==> config.mk <==
export PLATFORM = ihp-sg13g2
export DESIGN_NAME = fft_frame_ctrl
export DESIGN_NICKNAME = d
export VERILOG_FILES = /design/src/rtl/fft_frame_ctrl.sv
export SDC_FILE = /design/constraint.sdc
export NUM_CORES = 1
export LEC_CHECK = 0
export ABC_AREA = 1
export BUFFER_PORTS_ARGS = -buffer_cell sg13g2_buf_4
export CORE_ASPECT_RATIO = 0.6
export CORE_MARGIN = 20
export CORE_UTILIZATION = 55
export DETAILED_ROUTE_END_ITERATION = 10
export GPL_TIMING_DRIVEN = 0
export PLACE_DENSITY = 0.87
export SYNTH_ARGS = -nofsm -noshare
export SYNTH_HDL_FRONTEND = slang
export SYNTH_SLANG_ARGS = --single-unit
==> constraint.sdc <==
create_clock -name clk -period 2.75 [get_ports clk]
set_clock_uncertainty 0.05 [all_clocks]
set_input_delay 0.1375 -clock clk [delete_from_list [all_inputs] [get_ports clk]]
set_output_delay 0.1375 -clock clk [all_outputs]
set_load 0.03 [all_outputs]
==> src/rtl/fft_frame_ctrl.sv <==
// Frame sequencer for the streaming 22SDF FFT core: feeds one N-sample frame from sample RAM and collects indexed results.
// Optional drain watchdog is compiled in with `define FFT_WDOG_EN.
module fft_frame_ctrl #(
    parameter int N           = 64,
    parameter int LOG2N       = 6,
    parameter int WIDTH       = 16,
    parameter int ADDR_W      = 13,
    parameter int FRAME_GAP   = 2,
    parameter int WDOG_CYCLES = 1024
) (
    input  logic                 clk,
    input  logic                 rst_n,
    input  logic                 start,
    input  logic [ADDR_W-1:0]    base_addr,
    output logic                 busy,
    output logic                 done,
    output logic                 error,
    output logic [15:0]          frame_cnt,
    output logic                 mem_rd_en,
    output logic [ADDR_W-1:0]    mem_addr,
    input  logic [2*WIDTH-1:0]   mem_rd_data,
    output logic                 fft_enable_in,
    output logic [WIDTH-1:0]     fft_in_re,
    output logic [WIDTH-1:0]     fft_in_im,
    input  logic                 fft_enable_out,
    input  logic [WIDTH-1:0]     fft_out_re,
    input  logic [WIDTH-1:0]     fft_out_im,
    output logic                 res_valid,
    output logic [LOG2N-1:0]     res_idx,
    output logic [WIDTH-1:0]     res_re,
    output logic [WIDTH-1:0]     res_im
);

    localparam logic [LOG2N-1:0] RD_LAST  = LOG2N'(N - 1);
    localparam logic [LOG2N:0]   RES_FULL = (LOG2N + 1)'(N);
    localparam logic [3:0]       GAP_LAST = 4'(FRAME_GAP - 1);

    // Elaboration-time parameter sanity; never reaches hardware.
    if (N != (1 << LOG2N) || FRAME_GAP < 0 || FRAME_GAP > 15 || WDOG_CYCLES < 2 || ADDR_W <= LOG2N) begin : g_param_check
        $error("fft_frame_ctrl: inconsistent parameters");
    end

    typedef enum logic [2:0] {
        S_IDLE,
        S_FEED,
        S_DRAIN,
        S_DONE,
        S_GAP
    } state_t;

    state_t                state_reg, state_next;
    logic                  launch;
    logic                  wdog_expire;
    logic                  collecting;
    logic                  accept;

    logic [ADDR_W-1:0]     base_reg;
    logic [ADDR_W-1:0]     pend_addr_reg;
    logic                  pend_reg;
    logic [LOG2N-1:0]      rd_cnt_reg;
    logic [LOG2N:0]        res_cnt_reg;
    logic [3:0]            gap_cnt_reg;
    logic                  rd_valid_reg;
    logic                  error_reg;
    logic [15:0]           frame_cnt_reg;
    logic                  res_valid_reg;
    logic [LOG2N-1:0]      res_idx_reg;
    logic [WIDTH-1:0]      res_re_reg;
    logic [WIDTH-1:0]      res_im_reg;
    logic [WIDTH-1:0]      in_lane [2];

`ifdef FFT_WDOG_EN
    localparam int WDOG_W = $clog2(WDOG_CYCLES + 1);
    localparam logic [WDOG_W-1:0] WDOG_LAST = WDOG_W'(WDOG_CYCLES - 1);
    logic [WDOG_W-1:0]     wdog_cnt_reg;

    // Clears whenever not draining, so it restarts from zero on every DRAIN entry.
    always_ff @(posedge clk or negedge rst_n) begin
        if (!rst_n) begin
            wdog_cnt_reg <= '0;
        end else if (state_reg != S_DRAIN) begin
            wdog_cnt_reg <= '0;
        end else begin
            wdog_cnt_reg <= wdog_cnt_reg + 1'b1;
        end
    end
`endif

    always_comb begin
        state_next  = state_reg;
        launch      = 1'b0;
        wdog_expire = 1'b0;
        case (state_reg)
            S_IDLE: begin
                if (start || pend_reg) begin
                    state_next = S_FEED;
                    launch     = 1'b1;
                end
            end
            S_FEED: begin
                if (rd_cnt_reg == RD_LAST) begin
                    state_next = S_DRAIN;
                end
            end
            S_DRAIN: begin
                if (res_cnt_reg == RES_FULL) begin
                    state_next = S_DONE;
                end
`ifdef FFT_WDOG_EN
                else if (wdog_cnt_reg == WDOG_LAST) begin
                    state_next  = S_IDLE;
                    wdog_expire = 1'b1;
                end
`endif
            end
            S_DONE: begin
                state_next = (FRAME_GAP == 0) ? S_IDLE : S_GAP;
            end
            S_GAP: begin
                if (gap_cnt_reg == GAP_LAST) begin
                    state_next = S_IDLE;
                end
            end
            default: state_next = S_IDLE;
        endcase
    end

    always_ff @(posedge clk or negedge rst_n) begin
        if (!rst_n) begin
            state_reg <= S_IDLE;
        end else begin
            state_reg <= state_next;
        end
    end

    assign collecting = (state_reg == S_FEED) || (state_reg == S_DRAIN);
    assign accept     = collecting && fft_enable_out && (res_cnt_reg != RES_FULL);

    // A fresh start in IDLE takes priority over (and discards) a queued one.
    always_ff @(posedge clk or negedge rst_n) begin
        if (!rst_n) begin
            base_reg      <= '0;
            pend_addr_reg <= '0;
            pend_reg      <= 1'b0;
        end else begin
            if (launch) begin
                base_reg <= start ? base_addr : pend_addr_reg;
            end
            if (wdog_expire) begin
                pend_reg <= 1'b0;
            end else if (start && state_reg != S_IDLE) begin
                pend_reg      <= 1'b1;
                pend_addr_reg <= base_addr;
            end else if (state_reg == S_IDLE) begin
                pend_reg <= 1'b0;
            end
        end
    end

    always_ff @(posedge clk or negedge rst_n) begin
        if (!rst_n) begin
            rd_cnt_reg   <= '0;
            gap_cnt_reg  <= '0;
            rd_valid_reg <= 1'b0;
        end else begin
            if (launch) begin
                rd_cnt_reg <= '0;
            end else if (state_reg == S_FEED) begin
                rd_cnt_reg <= rd_cnt_reg + 1'b1;
            end
            gap_cnt_reg  <= (state_reg == S_GAP) ? gap_cnt_reg + 1'b1 : 4'd0;
            rd_valid_reg <= mem_rd_en;
        end
    end

    // Result capture: index holds across enable_out gaps and saturates at N.
    always_ff @(posedge clk or negedge rst_n) begin
        if (!rst_n) begin
            res_cnt_reg   <= '0;
            res_valid_reg <= 1'b0;
            res_idx_reg   <= '0;
            res_re_reg    <= '0;
            res_im_reg    <= '0;
            error_reg     <= 1'b0;
            frame_cnt_reg <= '0;
        end else begin
            res_valid_reg <= accept;
            if (launch) begin
                res_cnt_reg <= '0;
            end else if (accept) begin
                res_cnt_reg <= res_cnt_reg + 1'b1;
            end
            if (accept) begin
                res_idx_reg <= res_cnt_reg[LOG2N-1:0];
                res_re_reg  <= fft_out_re;
                res_im_reg  <= fft_out_im;
            end
            if ((fft_enable_out && !collecting) || wdog_expire) begin
                error_reg <= 1'b1;
            end
            if (state_reg == S_DONE) begin
                frame_cnt_reg <= frame_cnt_reg + 16'd1;
            end
        end
    end

    // RAM word is {re, im}; lanes are forced to zero outside the enable_in burst.
    for (genvar gi = 0; gi < 2; gi++) begin : g_in_lane
        assign in_lane[gi] = rd_valid_reg ? mem_rd_data[gi*WIDTH +: WIDTH] : '0;
    end

    assign busy          = (state_reg != S_IDLE);
    assign done          = (state_reg == S_DONE);
    assign error         = error_reg;
    assign frame_cnt     = frame_cnt_reg;
    assign mem_rd_en     = (state_reg == S_FEED);
    assign mem_addr      = (state_reg == S_FEED) ? base_reg + ADDR_W'(rd_cnt_reg) : '0;
    assign fft_enable_in = rd_valid_reg;
    assign fft_in_re     = in_lane[1];
    assign fft_in_im     = in_lane[0];
    assign res_valid     = res_valid_reg;
    assign res_idx       = res_idx_reg;
    assign res_re        = res_re_reg;
    assign res_im        = res_im_reg;

endmodule

**Yosys cells after proc, flatten, opt, wreduce, memory -nomap -nowiden**

Cells that the tools add are included.

- Register bits after elaboration: 104
- Input port bits: 81
- Output and inout bits: 105
- Logic and storage cells: 62

- $add $sub $neg: 5
- Eq/ne operators: 12
- Multiplexer cells: 18
- Reduce and logical (&&, ||, !) cells: 13

Operator list:

| operator | count |
|---|---|
| 16-bit 2-to-1 mux | 2 |
| 13-bit 2-to-1 mux | 2 |
| 16-bit by 1-bit adder with 16-bit output, second input constant | 1 |
| 3-bit one-hot mux with 5 select lines | 1 |
| 7-bit 2-to-1 mux | 2 |
| 13-bit by 6-bit adder with 13-bit output | 1 |
| 3-bit 2-to-1 mux | 4 |
| 6-bit 2-to-1 mux | 2 |
| 7-bit by 1-bit adder with 7-bit output, second input constant | 1 |
| 7-bit equality test, second input constant | 1 |
| 7-bit inequality test, second input constant | 1 |
| 6-bit by 1-bit adder with 6-bit output, second input constant | 1 |
| 3-bit by 2-bit equality test with 1-bit output, second input constant | 2 |
| 6-bit equality test, second input constant | 1 |
| 2-bit inequality test, second input constant | 3 |
| 2-bit nonzero test | 3 |
| 4-bit by 1-bit adder with 4-bit output, second input constant | 1 |
| 4-bit by 1-bit equality test with 1-bit output, second input constant | 1 |
| 1-bit logical AND | 4 |
| 1-bit 2-to-1 mux | 4 |
| 4-bit 2-to-1 mux | 1 |
| 4-bit AND reduction | 1 |
| 3-bit by 1-bit equality test with 1-bit output, second input constant | 1 |
| 3-bit equality test, second input constant | 1 |
| 5 further kinds | 6 |

**Depth between registers and ports, before layout**

Gate-level depths: netlist of the first run.

- Depth in word-level cells: 6
- Depth in mapped cells: 13
- Depth with buffers taken out: 13

**Least setup slack after synthesis of the first run**

No wires, ideal clock.

- Path type: register to register
- Start: reg state_reg[1]
- End: reg frame_cnt_reg[15] (netlist: frame_cnt[15])
- Setup time: 0.126 ns
- Data arrival time: 1.517 ns
- Data required time: 2.574 ns
- Setup slack: 1.057 ns
- Cell stages (with the launch flop): 14
- Buffers on the path: 0
- Clock period less this slack: 1.693 ns
- Path through: dfrbpq_1 inv_2 nor3_2 and3_2 nand2_2 nor2b_2 nand2_2 nor2b_2 nand3_1 nor2b_2 nand2_2 inv_2 nand3_1 xnor2_1

- Cells in the longest elaborated chain, start to end: 1

RTL lines:

| item | RTL line | source |
|---|---|---|
| from (decl) | 51 | `state_t state_reg, state_next;` |
| from (signal assigned) | 132 | `state_reg <= state_next;` |
| 3-bit by 2-bit equality test with 1-bit output | n/a |  |
| via done | 16 | `output logic done,` |
| to (signal assigned) | 202 | `frame_cnt_reg <= frame_cnt_reg + 16'd1;` |
| to (decl) | 65 | `logic [15:0] frame_cnt_reg;` |

The timed path passes the listed nets, and every way through them passes these cells.
A chain may end at the register's enable or synchronous reset.

**Worst setup path after layout of the first run**

- Start: reg rd_cnt_reg[0]
- End: out mem_addr[12]

- Cells in the longest elaborated chain, start to end: 2

RTL lines:

| item | RTL line | source |
|---|---|---|
| from (decl) | 60 | `logic [LOG2N-1:0] rd_cnt_reg;` |
| from (signal assigned) | 169 | `rd_cnt_reg <= rd_cnt_reg + 1'b1;` |
| 13-bit by 6-bit adder with 13-bit output | 217 | `assign mem_addr = (state_reg == S_FEED) ? base_reg + ADDR_W'(rd_cnt_reg) : '0;` |
| 13-bit 2-to-1 mux | 217 |  |
| to (decl) | 20 | `output logic [ADDR_W-1:0] mem_addr,` |

No other way between the ends.

==> results of run 1 <==
placed cells by master (no fill, tap or decap), types with 3 or more instances in the layout:
cell | Yosys | layout
a21o_1 | 10 | 10
a21oi_1 | 24 | 24
and2_1 | 4 | 4
buf_1 | 21 | 57
buf_16 | 0 | 16
buf_4 | 0 | 184
dfrbpq_1 | 104 | 104
dlygate4sd3_1 | 0 | 44
inv_1 | 76 | 84
mux2_1 | 34 | 34
nand2_1 | 76 | 76
nand2_2 | 10 | 10
nand3_1 | 7 | 7
nand4_1 | 4 | 4
nor2_1 | 59 | 59
nor2b_1 | 14 | 14
nor2b_2 | 3 | 3
nor3_1 | 22 | 22
nor3_2 | 3 | 3
o21ai_1 | 32 | 32
xnor2_1 | 7 | 7
xor2_1 | 8 | 8
layout make-up:
class                      count  area, µm²  area share (%)
clock inverter                 8       43.5           0.327
multi-input combinational    322       3170            23.8
buffer                        21        152            1.15
timing repair buffer         264       3650            27.4
inverter                      79        439            3.30
sequential                   104       5090            38.3
clock buffer                  17        749            5.63
stage by stage:
step	std cells	util [%]	instance area [µm²]
after detailed placement	746	76.4	11800
after global routing	815	86.2	13300
after CTS	815	86.2	13300
after floorplan	526	-	8860
after global placement	710	74.7	11500
final	815	86.2	13300
power breakdown:
group	switching, mW	internal [mW]
combinational	0.330	0.310
sequential	0.0680	2.20
clock	0.441	0.879
total	0.839	3.39
worst min-delay path by stage:
stage,startpoint,end,depth (start not counted)
2_1_floorplan,rst_n,base_reg[0],0
3_3_place_gp,gap_cnt_reg[0],gap_cnt_reg[0],1
3_5_place_dp,frame_cnt[15],frame_cnt[15],1
4_1_cts,base_addr[8],pend_addr_reg[8],3
5_1_grt,fft_out_re[8],res_re[8],2
6_report,base_addr[8],pend_addr_reg[8],3
critical path, stage by stage (launching register included):
cell and delay [ps]:
dfrbpq_1 230, nand2_2 70, o21ai_1 160, nand2_2 80
nand2_2 50, nand2_2 70, nand2_2 50, nand2_2 80
nand2_2 40, nand4_1 210, nor3_2 240, nand3_1 160
nand2_1 70, nor2b_1 130, buf_4 130
synth_stat cells (all sizes together):
| cell type | count |
|---|---|
| dfrbpq | 104 |
| nand2 | 86 |
| inv | 79 |
| nor2 | 59 |
| mux2 | 34 |
| o21ai | 32 |
| nor3 | 25 |
| a21oi | 24 |
| buf | 21 |
| nor2b | 17 |
| a21o | 10 |
| xor2 | 8 |
| nand3 | 7 |
| xnor2 | 7 |
| and2 | 4 |
| nand4 | 4 |
| and3 | 2 |
| nand2b | 2 |
| nor4 | 1 |
metal layers:
metal	wire length (µm)	global-route usage, %	up-vias	share of wire, %
Metal2	12800	29.4	2187	53
Metal3	10800	17.7	105	45
Metal4	635	0.0941	0	2.6
Metal5	0	0	-	0
Metal1	-	-	2320	-
cells by family (layout without fill, tap and decap cells):
logic type                after synthesis  count (layout)  share of synthesized area (%)
buffers and inverters                 100             389                           6.68
DFF                                   104             104                           57.5
and+or+nand+nor                       207             207                           19.2
AOI/OAI and AO/OA                      66              66                           7.17
xor gates and xnor gates               15              15                           2.46
muxes                                  34              34                           6.97
==> flow_summary.toml, run 1 <==
[outcome]
status = "finished with violations"
violations = "max-fanout violations"

[critical_path]
crit_required_ps = 2560
cp-endpoint = "mem_addr[12]"
crit_path_start_kind = "register"
rr_startpoint = "state_reg[1]"
r2r-end = "frame_cnt[15]"
critPathLaunch = "rd_cnt_reg[0]"
r2r_slack_ps = 900
crit_type = "reg -> out"
endpoint_kind = "output port"
ff2ff_path_depth = 13
crit_path_max_fanout = 5
arrival_ps = 2060

[timing]
tightest_slew_ps = 280
layout_min_cycle_time_ps = 2240
clock.fmax_mhz = 445
hold_viol = 0
slew_headroom_pct = 88.8
rsz0062_at_grt = "false"
timing.hold.ws_ps = 7.30
layout_setup_ws_ps = 505
drv_slew = 0
fin_crit_sh_pct = 81.6
finalSetupTns_ps = 0
finalSetupViolCount = 0
drv_fanout = 1

[clock_network]
hold_buffers = 44
h-tree-depth = 4
clkSlewWorstSetupHoldPaths_ps = 30
postCtsSetupRepairBufs = 0
cts_buffers = 17
clock_sinks = 104
cts_tree = "built"
cts_resized = 0
worstSkewPairLatency_ps = 300
clockBufferDepth = 2
root_buffer = "buf_8"

[floorplan]
die-area_mm2 = 0.0282
start_util_pct = 57.4
die_w_um = 204
num_rows = 25
io_pins = 186
tap_cells = 0
coreArea_mm2 = 0.0154
die_y_um = 138

[drt]
drt-total-wl_mm = 24.3
wl_per_cell_um = 29.8
antenna_left = 0
viasPerCell = 5.66
drt_iter0_drc = 265
vias = 4612
drt_first_pass_iters = 4
drc_errors = 0

[global_route]
grt_max_degree = 17
grt_pass1_vias = 4751
grt.overflow.total = 0
grt_pass1_wl_mm = 36.5
antenna_found_initial = 0
grt.total_usage_pct = 11.5

[synth]
ys.warnings.count = 1
ys_seq_elements = 104
synthDistinctLibCells = 25
yosysTopAreaCell = "dfrbpq_1"
synthTopCellsByArea = "dfrbpq_1, mux2_1, nand2_1, nor2_1, inv_1"
synthCells = 526
netlist.area_leader.share_pct = 57.5
seq_area_frac_synth_pct = 57.5
syn-num-nets = 607
avgSynthCellArea_um2 = 16.8
syn_area_mm2 = 0.00886

[final_layout]
fillers = 455
n_antenna_cell = 0
layout-drive-gt1-share_pct = 27.1
nets = 890
area_growth_pct = 50.2

[pwr]
power.total_mw = 4.23
p_per_area_mw_per_mm2 = 318
peakVddDrop_mv = 5.18
leakagePower_nw = 284

[min_path]
min_path_type = "in -> reg"

[run]
cap_violations = 0

[placement]
portBuffers = 184
hpwl_mm = 18.1
gp_congestion = 0.616
place_ws_ps = 889
Power figures use the tool's default switching activity.
==> run 2: changes to the inputs <==
ABC_AREA = 0   (was 1)
CORE_UTILIZATION = 46   (was 55)
PLACE_DENSITY = 0.77   (was 0.87)
clock period = 2 ns   (was 2.75 ns; I/O delays follow)
==> run 2 against run 1 <==
Register-to-register slack worse by 590 ps. Count of clock-buffer cells in the layout unchanged. Routed wire length down 11%. Non-clock buffer count increased by 6. Critical path depth decreased by 3. Cell area is 1.8% higher. Global-route usage fell by 2.8 points. Via count decreased by 11%. The run still ends with max-fanout violations unresolved. First-iteration DRC count decreased by 34%. Clock power up 37%. Core utilization decreased by 16 points.
==> flow_summary.toml, run 2 <==
[critical_path]
crit_buf_inv = 5
ff2ff_path_depth = 8
r2r-end = "res_re[12]"
r2r_slack_ps = 310
slowest_delay_ps = 190
crit_path_start_kind = "register"
endpoint_kind = "output port"
crit_path_max_fanout = 8
path_delay_family = "buffers and inverters"
arrival_ps = 1740
worstPathCellList = "buf_8 > a22oi_1 > o21ai_1 > buf_2 > a21oi_2 > a221oi_1 > buf_2 > buf_1 > nand3_1 > a21oi_1 > buf_4"
critPathLaunch = "rd_cnt_reg[1]"
crit_path_frequent_cell = "buf_2"
crit_type = "reg -> out"
rr_startpoint = "state_reg[1]"
critPathSlowestCell = "dfrbpq_1"
crit_required_ps = 1850

[drt]
wl_per_cell_um = 28.9
viasPerCell = 5.49
drc_errors = 0
drt_iter0_drc = 176
drt_first_pass_iters = 4
antenna_left = 0
drt-total-wl_mm = 21.6
vias = 4101

[pwr]
p_sw_mw = 2.49
switching_share_pct = 28.5
p_seq_share_pct = 43.8
p_per_area_mw_per_mm2 = 647
leakagePower_nw = 496
combPwrFrac_pct = 35.6
power_frac_clock_pct = 20.7
peakVddDrop_mv = 13.4
p_int_mw = 6.26

[synth]
synth_most_common_cell = "dfrbpq_1"
ys.warnings.count = 1
ys_seq_elements = 104
synth_flop_cell = "dfrbpq_1"
avgSynthCellArea_um2 = 19.8
syn_area_mm2 = 0.00907
yosysTopAreaCell = "dfrbpq_1"
synthCells = 458
synthTopCellsByArea = "dfrbpq_1, mux2_1, xnor2_1, and2_1, nor2_1"
synthTopCellsByCount = "dfrbpq_1, mux2_1, nor2_1"
syn-num-nets = 539
synthDistinctLibCells = 34
seq_area_frac_synth_pct = 56.2
netlist.area_leader.share_pct = 56.2

[timing]
tightest_slew_ps = 254
drv_fanout = 1
fin_crit_sh_pct = 94.5
timing.hold.ws_ps = 120
clock.fmax_mhz = 529
finalSetupViolCount = 0
slew_headroom_pct = 89.9
hold_viol = 0
drv_slew = 0
finalSetupTns_ps = 0
layout_min_cycle_time_ps = 1890

[floorplan]
die-area_mm2 = 0.0329
io_pins = 186
die_w_um = 221
start_util_pct = 47.3
coreArea_mm2 = 0.0192
tap_cells = 0
num_rows = 28
die_y_um = 149

[global_route]
grt_util_metal3_pct = 14.8
grt_max_degree = 17
groute.layer.metal2.usage_pct = 20.3
grt_busiest_layer = "Metal2"
metal4_usage_pct = 0.0823
antenna_found_initial = 0
grt_pass1_vias = 4421
grt.total_usage_pct = 8.64
grt.overflow.total = 0
grt_pass1_wl_mm = 32.1

[final_layout]
layout-drive-gt1-share_pct = 29.6
nets = 822
final_cell_count_no_fill = 747
layout_common_cells = "buf_4, dfrbpq_1, mux2_1"
area_growth_pct = 49.3
n_antenna_cell = 0
layout_commonest_cell = "buf_4"

[outcome]
status = "finished with violations"
violations = "max-fanout violations"

[min_path]
min_path_type = "in -> reg"
holdPathEnd = "pend_reg"
worstHoldPathCells = 3
hp-start = "start"

[clock_network]
root_buffer = "buf_8"
clkSlewWorstSetupHoldPaths_ps = 30
cts_tree = "built"
clockBufferDepth = 2
clock_sinks = 104
h-tree-depth = 4
cts_buffers = 17
worstSkewPairLatency_ps = 300

[placement]
portBuffers = 184
dp.cells = 675
hpwl_mm = 16.6
gp_congestion = 0.592

[run]
cap_violations = 0
run 2: cell types whose count changed after synthesis, sizes merged, moves of 3 or more:
cell   before  now
nor3       25    4
nand3       7   18
nor2       59   43
inv        79   15
o21ai      32   15
mux2       34   57
nand2      86   30
and4        0    3
nor2b      17   12
a21o       10    4
and2        4   40
xnor2       7   28
xor2        8   17
buf        21   27
run 2: repair_timing:
action | 4_1_cts | 5_1_grt
endpoints found under the hold margin | 50 | 0
setup buffers | 0 | 1
resized for setup | 0 | 2
endpoints found under the setup margin | 0 | 5
hold buffers | 46 | 0
run 2: layout make-up:
cell class / instances / area [µm²]
fillers: 796 / 5610
flip-flops and latches: 104 / 5090
repair buffers: 264 / 3670
multi-input cells: 312 / 3570
clock buffers: 17 / 749
plain buffers: 27 / 330
inverters: 15 / 83.5
clock inverters: 8 / 43.5
run 2: worst max-delay path by stage:
| stage | end | slack (ps) | cells past startpoint |
|---|---|---|---|
| floorplan | frame_cnt[15] | 540 | 9 |
| global placement | frame_cnt[15] | 460 | 9 |
| detailed placement | res_im[0] | 330 | 8 |
| CTS | mem_addr[11] | 20 | 10 |
| global route | mem_addr[11] | -20 | 11 |
| finish | mem_addr[11] | 110 | 11 |
run 2: power groups by stage:
stage               Clock (mW)  Combinational [mW]  Sequential, mW
global route              1.91                3.32            3.88
finish                    1.81                3.11            3.83
detailed placement           0                3.05            3.84
global placement             0                2.94            3.82
CTS                       1.84                3.11            3.82
floorplan                    0                1.57            4.01
run 2: tightest hold or removal path, cell delays in order:
cell and delay, ps:
buf_1 120, nor2_1 110, nor2_1 70
run 2: through the flow:
stage | total power, mW | instance area (µm²) | utilization, % | setup slack [ps]
after floorplan | 5.58 | 9070 | - | 536
after global placement | 6.76 | 11700 | 61.3 | 460
after detailed placement | 6.89 | 12000 | 62.5 | 330
after CTS | 8.77 | 13500 | 70.6 | 20.3
after global routing | 9.11 | 13500 | 70.7 | -18.8
final | 8.76 | 13500 | 70.7 | 109
run 2: cells by family after synthesis:
family,count (synthesis),synth area share [%]
buffers and inverters,42,4.56
AOI/OAI and AO/OA,45,4.82
xor gates and xnor gates,45,7.20
DFF,104,56.2
muxes,57,11.4
and+or+nand+nor,165,15.8
run 2: metal layers:
metal	routed length, µm	part of all wire (%)	up-vias
Metal1	-	-	2177
Metal2	10800	50	1869
Metal3	10500	49	53
Metal4	221	1.0	2
Metal5	29	0.13	-
==> run 3: changes to the inputs <==
CTS_CLUSTER_DIAMETER = 80   (was unset)
REMOVE_ABC_BUFFERS = 1   (was unset)
==> run 3 against run 2 <==
The run still ends with max-fanout violations unresolved. Worst setup slack better by 32 ps. Cell area decreased by 1.4%. Global-route usage decreased by 0.075 points. Via count down 1.6%. Flip-flop and latch count unchanged. Sequential power up 1%. Largest power group unchanged.
==> flow_summary.toml, run 3 (synthesis gave the netlist of run 2 again) <==
[timing]
drv_fanout = 1
tightest_slew_ps = 393
fin_crit_sh_pct = 93.0
finalSetupViolCount = 0
drv_slew = 0
clock.fmax_mhz = 538
timing.hold.ws_ps = 111
layout_min_cycle_time_ps = 1860
hold_viol = 0
slew_headroom_pct = 84.3

[clock_network]
cts_tree = "built"
root_buffer = "buf_8"
h-tree-depth = 4
worstSkewPairLatency_ps = 290
clkSlewWorstSetupHoldPaths_ps = 30
clock_sinks = 104
clockBufferDepth = 2
cts_buffers = 17

[drt]
wl_per_cell_um = 28.5
drt_first_pass_iters = 4
vias = 4035
drt_iter0_drc = 208
viasPerCell = 5.47
drc_errors = 0
antenna_left = 0
drt-total-wl_mm = 21.0

[pwr]
power_frac_clock_pct = 21.0
combPwrFrac_pct = 34.4
power.total_mw = 8.67
p_seq_share_pct = 44.7
p_per_area_mw_per_mm2 = 649
p_int_mw = 6.21
p_sw_mw = 2.46
peakVddDrop_mv = 9.96
switching_share_pct = 28.4
leakagePower_nw = 502

[critical_path]
crit_path_frequent_cell = "buf_4"
crit_path_max_fanout = 8
worstPathCellList = "a22oi_1 > o21ai_1 > buf_2 > a21oi_2 > a221oi_1 > buf_4 > nand3_1 > a21oi_1 > buf_4"
crit_buf_inv = 3
crit_path_start_kind = "register"
arrival_ps = 1710
path_delay_family = "compound AO/OA/AOI/OAI gates"
critPathSlowestCell = "dfrbpq_1"
crit_type = "reg -> out"
endpoint_kind = "output port"
crit_required_ps = 1850
slowest_delay_ps = 230

[floorplan]
coreArea_mm2 = 0.0192
tap_cells = 0
io_pins = 186
die-area_mm2 = 0.0329
die_y_um = 149
start_util_pct = 47.3
num_rows = 28
die_w_um = 221

[global_route]
antenna_found_initial = 0
grt_pass1_vias = 4321
grt.overflow.total = 0
grt.total_usage_pct = 8.56
grt_max_degree = 17
grt_pass1_wl_mm = 31.8

[final_layout]
layout_common_cells = "buf_4, dfrbpq_1, mux2_1"
fillers = 810
nets = 812
layout-drive-gt1-share_pct = 29.3
final_cell_count_no_fill = 737
layout_commonest_cell = "buf_4"
area_growth_pct = 47.3
n_antenna_cell = 0

[outcome]
status = "finished with violations"
violations = "max-fanout violations"

[min_path]
min_path_type = "in -> async"

[run]
cap_violations = 0

[placement]
hpwl_mm = 16.2
gp_congestion = 0.540
dp.cells = 661
portBuffers = 185
## run 3: cell count changes in the layout (fill, tap and decap cells not counted)
cell and change:
a21oi_1 +1, a21oi_2 -1, buf_1 -4, buf_16 -1, buf_2 -1, buf_4 +1, buf_8 -5, dfrbpq_1 -2
dfrbpq_2 +2
## run 3: worst paths after layout
path / cells after the start / end / startpoint / slack, ps
worst max-delay path: 9 / mem_addr[9] / base_reg[1] / 140
worst min-delay path: 2 / res_idx[5] / rst_n / 110
worst max register to register: 6 / frame_cnt[15] / state_reg[1] / 170
worst min register to register: 1 / frame_cnt[15] / frame_cnt[15] / 240
max in group asynchronous: 5 / res_im[11] / rst_n / 1070
min in group clk: 4 / base_reg[7] / start / 110
## run 3: timing repair
| action | CTS | global route |
|---|---|---|
| endpoints found under the hold margin | 53 | 0 |
| pin swaps | 0 | 2 |
| resized for setup | 1 | 7 |
| setup buffers | 0 | 5 |
| hold buffers | 46 | 0 |
| endpoints found under the setup margin | 4 | 7 |
## run 3: layer usage
metal	global-route usage, %	wire length [µm]	vias up
Metal1	-	-	2154
Metal2	23.3	12200	1836
Metal3	12.3	8550	45
Metal4	0	241	0
Metal5	0	0	-
## run 3: area by class of cell
type | count | area [µm²] | area share (%)
Timing Repair Buffer | 281 | 3810 | 28.6
Sequential cell | 104 | 5100 | 38.2
Multi-Input combinational cell | 312 | 3560 | 26.7
Clock inverter | 8 | 43.5 | 0.326
Clock buffer | 17 | 749 | 5.61
Inverter | 15 | 83.5 | 0.625
## run 3: through the flow
step	TNS [ps]	setup slack [ps]	util, %	area (µm²)
2_1_floorplan	0	431	-	8740
3_3_place_gp	0	164	59.6	11400
3_5_place_dp	0	209	61.3	11700
4_1_cts	0	3.23	69.4	13300
5_1_grt	-11.2	-11.2	69.7	13400
6_report	0	141	69.7	13400
## run 3: power by group through the flow
stage	registers, mW	logic (mW)	clock network [mW]
3_5_place_dp	3.89	2.91	0
6_report	3.87	2.98	1.82
3_3_place_gp	3.89	2.76	0
2_1_floorplan	4.06	1.42	0
5_1_grt	3.92	3.19	1.91
4_1_cts	3.87	2.98	1.84
